==> src/rtl/pcie_tx_arb.sv <==
// Three-requester TLP-granular round-robin arbiter feeding the PCIe TX stream
// through a two-entry output/skid stage.
module pcie_tx_arb #(
  parameter int COUNT_W = 16
) (
  input  logic               clock,
  input  logic               reset,
  input  logic               r0_valid,
  input  logic [63:0]        r0_data,
  input  logic               r0_1dw,
  input  logic               r0_last,
  output logic               r0_ready,
  input  logic               r1_valid,
  input  logic [63:0]        r1_data,
  input  logic               r1_1dw,
  input  logic               r1_last,
  output logic               r1_ready,
  input  logic               r2_valid,
  input  logic [63:0]        r2_data,
  input  logic               r2_1dw,
  input  logic               r2_last,
  output logic               r2_ready,
  output logic               s_axis_tx_tvalid,
  output logic [63:0]        s_axis_tx_tdata,
  output logic               s_axis_tx_1dw,
  output logic               s_axis_tx_tlast,
  input  logic               s_axis_tx_tready,
  output logic               busy,
  output logic [COUNT_W-1:0] pkt_count
);

  typedef struct packed {
    logic [63:0] data;
    logic        dw1;
    logic        last;
  } beat_t;

  typedef enum logic {IDLE, BUSY} state_t;

  function automatic logic [1:0] inc3(input logic [1:0] x);
    return (x == 2'd2) ? 2'd0 : x + 2'd1;
  endfunction

  logic [2:0]       req_valid, req_ready;
  beat_t [2:0]      req_beat;
  state_t           state, state_nx;
  logic [1:0]       g, g_nx, p, p_nx;
  logic [1:0]       c1, c2, pick;
  beat_t            o_beat, s_beat, acc_beat;
  logic             o_valid, s_valid, acc, drain;

  assign req_valid   = {r2_valid, r1_valid, r0_valid};
  assign req_beat[0] = beat_t'({r0_data, r0_1dw, r0_last});
  assign req_beat[1] = beat_t'({r1_data, r1_1dw, r1_last});
  assign req_beat[2] = beat_t'({r2_data, r2_1dw, r2_last});
  assign r0_ready    = req_ready[0];
  assign r1_ready    = req_ready[1];
  assign r2_ready    = req_ready[2];

  // search order p, p+1, p+2 (mod 3)
  assign c1   = inc3(p);
  assign c2   = inc3(c1);
  assign pick = req_valid[p]  ? p  :
                req_valid[c1] ? c1 : c2;

  // only the granted requester may move a beat, and only while the skid slot is free
  assign acc_beat = req_beat[g];
  assign acc      = (state == BUSY) && req_valid[g] && !s_valid;
  assign drain    = o_valid && s_axis_tx_tready;

  always_comb begin
    state_nx  = state;
    g_nx      = g;
    p_nx      = p;
    req_ready = '0;
    case (state)
      IDLE: begin
        if (|req_valid) begin
          state_nx = BUSY;
          g_nx     = pick;
        end
      end
      BUSY: begin
        req_ready[g] = ~s_valid;
        if (acc && acc_beat.last) begin
          state_nx = IDLE;
          p_nx     = inc3(g);
        end
      end
      default: state_nx = IDLE;
    endcase
  end

  always_ff @(posedge clock) begin
    if (reset) begin
      state     <= IDLE;
      g         <= '0;
      p         <= '0;
      o_valid   <= 1'b0;
      s_valid   <= 1'b0;
      o_beat    <= '0;
      s_beat    <= '0;
      pkt_count <= '0;
    end else begin
      state <= state_nx;
      g     <= g_nx;
      p     <= p_nx;
      if (drain && o_beat.last) pkt_count <= pkt_count + COUNT_W'(1);
      // acc implies S is empty, so an accepted beat goes to O if it frees up, else parks in S
      if (acc) begin
        if (!o_valid || drain) begin
          o_valid <= 1'b1;
          o_beat  <= acc_beat;
        end else begin
          s_valid <= 1'b1;
          s_beat  <= acc_beat;
        end
      end else if (drain) begin
        o_valid <= s_valid;
        if (s_valid) o_beat <= s_beat;
        s_valid <= 1'b0;
      end
    end
  end

  assign s_axis_tx_tvalid = o_valid;
  assign s_axis_tx_tdata  = o_beat.data;
  assign s_axis_tx_1dw    = o_beat.dw1;
  assign s_axis_tx_tlast  = o_beat.last;
  assign busy             = (state == BUSY) | o_valid | s_valid;

endmodule

==> config.mk <==
export PLATFORM = asap7
export DESIGN_NAME = pcie_tx_arb
export DESIGN_NICKNAME = d
export VERILOG_FILES = /design/src/rtl/pcie_tx_arb.sv
export SDC_FILE = /design/constraint.sdc
export NUM_CORES = 1
export LEC_CHECK = 0
export BUFFER_PORTS_ARGS = -buffer_cell BUFx3_ASAP7_75t_R
export CAP_MARGIN = 5
export CORE_UTILIZATION = 45
export CORNER = BC
export DETAILED_ROUTE_END_ITERATION = 6
export GPL_TIMING_DRIVEN = 0
export MAX_ROUTING_LAYER = M5
export PLACE_DENSITY = 0.69
export SYNTH_ARGS = -nofsm -noshare
export SYNTH_HDL_FRONTEND = slang
export SYNTH_SLANG_ARGS = --single-unit
==> constraint.sdc <==
# times in ps, capacitances in fF
create_clock -name clock -period 570 [get_ports clock]
set_clock_uncertainty 20 [all_clocks]
set_input_delay 114 -clock clock [delete_from_list [all_inputs] [get_ports clock]]
set_output_delay 114 -clock clock [all_outputs]
set_load 0.5 [all_outputs]
==> impl_metrics.py, run 1 <==
metrics = {
    "placement": {
        "place_area_sq_um": 153,
        "dp_cells": 1371,
        "portBuffers": 289,
        "place.gp.congestion": 0.590,
        "dpl.hpwl_um": 2470,
    },
    "synthesis": {
        "syn_inst": 960,
        "yosysTopAreaCell": "DFFHQNx1",
        "synth-async-reset-ratio": 0,
        "ys_ff_latch": 155,
        "synthTopCellsByArea": "DFFHQNx1 37%, NAND2x1 9.3%, AOI211x1 8.9%",
        "synth_top_area_share": 0.365,
        "yosysUniqueCellTypes": 28,
        "synth.net_count": 1164,
        "yosysSeqAreaShare": 0.365,
        "synthFlopType": "DFFHQNx1",
        "yosys_warnings": 1,
        "syn_area_sq_um": 124,
        "syn_area_per_cell_sq_um": 0.129,
    },
    "clocking": {
        "cts_tree": "done",
        "cts_buffer_depth": 2,
        "clk_pin_slew_worst_paths_ps": 13,
        "clock_latency_ps": 63,
        "holdBufCountCts": 0,
        "cts_made_buffers": 17,
        "cts_root_buf": "BUFx4",
        "clock-sinks": 155,
        "cts_max_level": 4,
        "cts_setup_buffers": 0,
        "post_cts_resized": 0,
    },
    "min_path": {
        "hold_path.class": "flip-flop to flip-flop",
        "hp-start": "s_beat[8]$_SDFFE_PP0P_",
    },
    "routing": {
        "via_per_inst": 7.19,
        "first_iter_violations": 179,
        "firstDrtPassIters": 4,
        "drc_errors": 0,
        "wirelength_um": 3210,
        "wl_per_cell_um": 2.29,
        "ant_nets": 0,
        "route.vias.total": 10100,
    },
    "sta": {
        "finalSetupViolCount": 0,
        "slew_violations": 0,
        "fin_crit_ps": 329,
        "finalHoldViolations": 0,
        "fin_hold_ws_ps": 21.6,
        "rsz0062_at_grt": "no",
        "setup-tns-final_ps": 0,
        "slew_headroom": 0.828,
        "fin_crit_sh": 0.576,
        "worstMarginPinSlew_ps": 55.1,
        "fmax_mhz": 3040,
    },
    "global_routing": {
        "grt_use_total": 0.145,
        "grt_first_pass_wirelength_um": 4920,
        "overflow": 0,
        "grt_start_max_net_pins": 17,
        "first_global_vias": 9525,
    },
    "cells_and_area": {
        "stdcell_area_sq_um": 159,
        "final_cells": 1401,
        "diodes": 0,
        "drive_gt1_frac": 0.401,
        "fin_nets": 1472,
        "area_growth_pct": 28.3,
        "fill_cells": 1483,
    },
    "floorplan": {
        "die_w_um": 18.6,
        "rows": 61,
        "dieArea_sq_um": 345,
        "fp.dieH_um": 18.6,
        "core_area_sq_um": 272,
        "start_util": 0.455,
        "ios": 291,
    },
    "worst_setup_path": {
        "critPathLaunch": "g[0]$_SDFFE_PP0P_",
        "crit_required_ps": 436,
        "r2r_start": "g[0]$_SDFFE_PP0P_",
        "cp-end-kind": "primary output",
        "crit_fanout": 10,
        "path_class": "flip-flop to primary output",
        "critPathArrivalTime_ps": 195,
        "startpoint_type": "flip-flop",
    },
    "power_and_ir_drop": {
        "p_leak_nw": 102,
        "p_switching_w": 0.000322,
        "combPwrFrac": 0.232,
        "p_per_area_nw_per_um2": 7240,
        "p_seq_frac": 0.377,
        "p_int_w": 0.000828,
        "pwr-share-clk": 0.391,
        "peakVddDrop_v": 0.00333,
        "sw_frac_of_total": 0.280,
    },
    "flow_run": {
        "drv_cap": 0,
    },
    "status": {
        "outcome": "finished clean",
    },
}
-- cell type report --
class | count | area [sq um] | area share
Buffer | 92 | 7.32 | 0.0461
Clock buffer | 22 | 5.23 | 0.0329
Clock inverter | 8 | 0.991 | 0.00624
Inverter | 95 | 4.20 | 0.0264
Multi-Input combinational cell | 618 | 67.1 | 0.422
Sequential cell | 155 | 45.2 | 0.285
Tap cell | 122 | 3.56 | 0.0224
Timing Repair Buffer | 289 | 25.3 | 0.159
-- logic make-up after synthesis --
family	synth area share
AOI/OAI and AO/OA	0.313
and+or+nand+nor	0.221
xor gates and xnor gates	0.00777
buffers and inverters	0.0930
DFF	0.365
-- power by group through the flow --
stage          logic, W  registers [W]  clock network, W
6_report       0.000267       0.000433          0.000450
2_1_floorplan  0.000185       0.000446                 0
3_3_place_gp   0.000267       0.000447                 0
3_5_place_dp   0.000267       0.000447                 0
5_1_grt        0.000279       0.000433          0.000465
4_1_cts        0.000268       0.000434          0.000453
-- critical path, cell delays in order (launching register included) --
cell and delay, ps:
DFFHQNx1 37, BUFx6f 19, INVx4 12, BUFx2 28
NOR2x1 13, BUFx3 14
-- worst paths after layout --
path                                      end  slack (ps)  cells after the start
max reg2reg  s_axis_tx_tdata[42]$_SDFFE_PP0P_         303                      8
min reg2reg            s_beat[8]$_SDFFE_PP0P_          22                      1
min                    s_beat[8]$_SDFFE_PP0P_          22                      1
max                                  r0_ready         241                      5
-- cell usage in the layout, fill, tap and decap left out --
master and count:
OR4x1 6, OA211x2 7, NOR3x1 1, BUFx24 4, INVx5 1, BUFx10 16, NOR2x1 5, AO21x1 74
AND2x2 74, AOI211x1 63, INVx6 3, BUFx4f 1, NAND2x1 132, XNOR2x2 6, AND4x1 3, OAI21x1 12
AOI22x1 62, DFFHQNx1 155, OR3x1 7, OA221x2 1, AND3x1 71, BUFx3 296, OA21x2 7, INVx1 94
BUFx2 78, BUFx4 1, INVx4 1, CKINVDCx5p33 1, AOI21x1 7, INVx3 3, BUFx6f 7, OR5x1 4
OR2x2 6, AO32x1 65, AO22x1 4, AO221x1 1
-- through the flow --
stage	utilization	total power (W)	setup WS [ps]
floorplan	-	0.000631	268
global placement	0.561	0.000714	240
detailed placement	0.561	0.000714	239
CTS	0.584	0.00115	240
global route	0.584	0.00118	231
finish	0.584	0.00115	241
-- state kept, by name, summed over array words and instances (netlist names) --
| name | count |
|---|---|
| g | 2 |
| p | 2 |
| pkt_count | 16 |
| s_axis_tx_1dw | 1 |
| s_axis_tx_tdata | 64 |
| s_axis_tx_tlast | 1 |
| s_axis_tx_tvalid | 1 |
| s_beat | 66 |
| s_valid | 1 |
| state | 1 |
-- synth_stat cells, drive strengths merged, types with 5 or more instances --
cell type and instances:
AO32 65, OR3 7, AOI22 62, NOR2 5, NAND2 132, OR4 6
OR2 6, DFFHQN 155, AOI21 7, INV 95, BUF 92, AND3 71
OA21 7, AND2 74, AO21 74, OA211 7, AOI211 63, OAI21 12
XNOR2 6
-- routing by layer --
| metal | global-route usage | vias up | routed length (um) |
|---|---|---|---|
| M3 | 0.211 | 607 | 1450 |
| M1 | - | 4000 | - |
| M5 | 0.0345 | 0 | 173 |
| M7 | - | - | 0 |
| M4 | 0.0421 | 186 | 305 |
| M6 | - | 0 | 0 |
| M2 | 0.260 | 5274 | 1280 |
Power figures use the tool's default switching activity.
==> inputs of run 2 (changes only) <==
- ABC_AREA: not set -> 1
- PLACE_DENSITY: 0.69 -> 0.67
- clock period: 570 -> 340 ps (I/O delays scaled with it)
==> run 2 against run 1 <==
Sequential cell count is the same. Worst hold slack lost 17 ps. Synthesized cell count grew 47%. Total power grew 93%. Die area grew 25%.
==> impl_metrics.py, run 2 <==
metrics = {
    "floorplan": {
        "rows": 69,
        "core_area_sq_um": 349,
        "die_w_um": 20.8,
        "start_util": 0.454,
        "fp.dieH_um": 20.8,
        "ios": 291,
        "dieArea_sq_um": 431,
    },
    "flow_run": {
        "drv_cap": 0,
    },
    "sta": {
        "slew_headroom": 0.719,
        "fmax_mhz": 3060,
        "finalHoldViolations": 0,
        "setup-tns-final_ps": 0,
        "timing.final.ws_setup_ps": 13.4,
        "rsz0062_at_grt": "no",
        "slew_violations": 0,
        "fin_crit_sh": 0.961,
        "fin_crit_ps": 327,
        "worstMarginPinSlew_ps": 89.8,
        "finalSetupViolCount": 0,
    },
    "global_routing": {
        "first_global_vias": 11100,
        "grt_first_pass_wirelength_um": 5580,
        "grt_start_max_net_pins": 20,
        "grt_use_total": 0.133,
        "overflow": 0,
    },
    "cells_and_area": {
        "diodes": 0,
        "area_growth_pct": 22.6,
        "top_register": "s_beat",
        "drive_gt1_frac": 0.296,
        "mostFrequentLayoutCell": "NAND2x1",
        "fin_nets": 1919,
        "final_cells": 1866,
        "fill_cells": 1999,
        "largest_register_ffs": 66,
        "final_cell_mix": "425 x NAND2x1, 321 x BUFx3, 217 x NOR2x1",
    },
    "synthesis": {
        "yosysSeqAreaShare": 0.285,
        "synthTopCellsByArea": "DFFHQNx1 29%, NAND2x1 23%, NOR2x1 12%",
        "yosysTopAreaCell": "DFFHQNx1",
        "syn_area_sq_um": 159,
        "ys_ff_latch": 155,
        "synth.most_common_cell": "NAND2x1",
        "synth_commonest_cells": "425 x NAND2x1, 217 x NOR2x1, 163 x INVx1, 155 x DFFHQNx1, 145 x OAI21x1",
        "synth-async-reset-ratio": 0,
        "yosys_warnings": 1,
        "synth_top_area_share": 0.285,
        "syn_area_per_cell_sq_um": 0.113,
        "yosysUniqueCellTypes": 24,
        "syn_inst": 1407,
        "synthFlopType": "DFFHQNx1",
        "synth.net_count": 1611,
    },
    "min_path": {
        "hold_path.class": "primary input to flip-flop",
        "hp-start": "s_axis_tx_tready",
    },
    "worst_setup_path": {
        "cp-end-kind": "primary output",
        "critPathArrivalTime_ps": 239,
        "critPathLaunch": "g[0]$_SDFFE_PP0P_",
        "path_class": "flip-flop to primary output",
        "r2r_start": "g[0]$_SDFFE_PP0P_",
        "crit_required_ps": 252,
        "startpoint_type": "flip-flop",
        "crit_fanout": 19,
    },
    "placement": {
        "dpl.hpwl_um": 2850,
        "place.gp.congestion": 0.579,
        "place_worst_setup_slack_ps": 65.2,
        "portBuffers": 290,
        "dp_cells": 1835,
    },
    "clocking": {
        "cts_setup_buffers": 0,
        "cts_tree": "done",
        "cts_made_buffers": 17,
        "clock_latency_ps": 64,
        "clock-sinks": 155,
        "cts_buffer_depth": 2,
        "clk_pin_slew_worst_paths_ps": 13,
        "cts_root_buf": "BUFx4",
        "cts_max_level": 4,
    },
    "routing": {
        "route.vias.total": 11400,
        "firstDrtPassIters": 4,
        "ant_nets": 0,
        "drc_errors": 0,
        "first_iter_violations": 124,
        "wl_per_cell_um": 1.90,
        "wirelength_um": 3550,
        "via_per_inst": 6.12,
    },
    "power_and_ir_drop": {
        "total_power_w": 0.00222,
        "peakVddDrop_v": 0.00594,
        "p_leak_nw": 131,
        "p_per_area_nw_per_um2": 11400,
    },
    "status": {
        "outcome": "finished clean",
    },
}
-- run 2: per-layer routing --
layer	wire (um)	global-route usage
M7	0	-
M6	0	-
M5	193	0.0367
M4	285	0.0362
M3	1620	0.200
M2	1450	0.226
-- run 2: cell type report --
class | instances | area (sq um) | area share
Clock inverter | 4 | 0.321 | 0.00165
Inverter | 166 | 7.32 | 0.0377
Sequential cell | 155 | 45.2 | 0.233
Clock buffer | 28 | 6.15 | 0.0317
Buffer | 80 | 6.87 | 0.0353
Tap cell | 138 | 4.02 | 0.0207
Timing Repair Buffer | 291 | 25.4 | 0.131
Multi-Input combinational cell | 1004 | 99.0 | 0.509
-- run 2: cell families (layout without fill, tap and decap cells) --
kind of cell           count (synthesis)  count (layout)  share of synthesized area
AND/OR/NAND/NOR                      821             821                      0.492
AO/OA/AOI/OAI                        183             183                      0.133
flip-flops                           155             155                      0.285
buffers and inverters                248             569                     0.0906
-- run 2: critical path, cell delays in order, from the launching register on --
cell      delay (ps)
DFFHQNx1          38
BUFx6f            18
INVx3              8
NOR2x2            14
BUFx3             31
AND2x2            29
BUFx3             12
-- run 2: final timing paths --
| check | to | slack [ps] | cells after the start |
|---|---|---|---|
| min reg2reg | pkt_count[1]$_SDFFE_PP0P_ | 20 | 1 |
| max | r2_ready | 13 | 6 |
| max reg2reg | s_axis_tx_tdata[46]$_SDFFE_PP0P_ | 69 | 11 |
| min | s_valid$_SDFFE_PP0P_ | 5 | 3 |
-- run 2: where the power goes --
group | switching (W) | total (W) | internal [W]
clock | 0.000284 | 0.000801 | 0.000517
combinational | 0.000384 | 0.000657 | 0.000273
sequential | 0.0000135 | 0.000764 | 0.000750
total | 0.000682 | 0.00222 | 0.00154
-- run 2: per-stage QoR --
stage	hold slack (ps)	utilization	area, sq um
2_1_floorplan	18.0	-	159
3_3_place_gp	19.2	0.538	188
3_5_place_dp	19.6	0.538	188
4_1_cts	2.03	0.557	194
5_1_grt	2.71	0.557	194
6_report	5.02	0.557	194
-- run 2: what timing repair did --
action / CTS / global route
hold buffers: 1 / 0
setup endpoints to repair: 1 / 1
pin swaps: 0 / 0
endpoints found under the hold margin: 1 / 0
gates resized for setup: 1 / 0
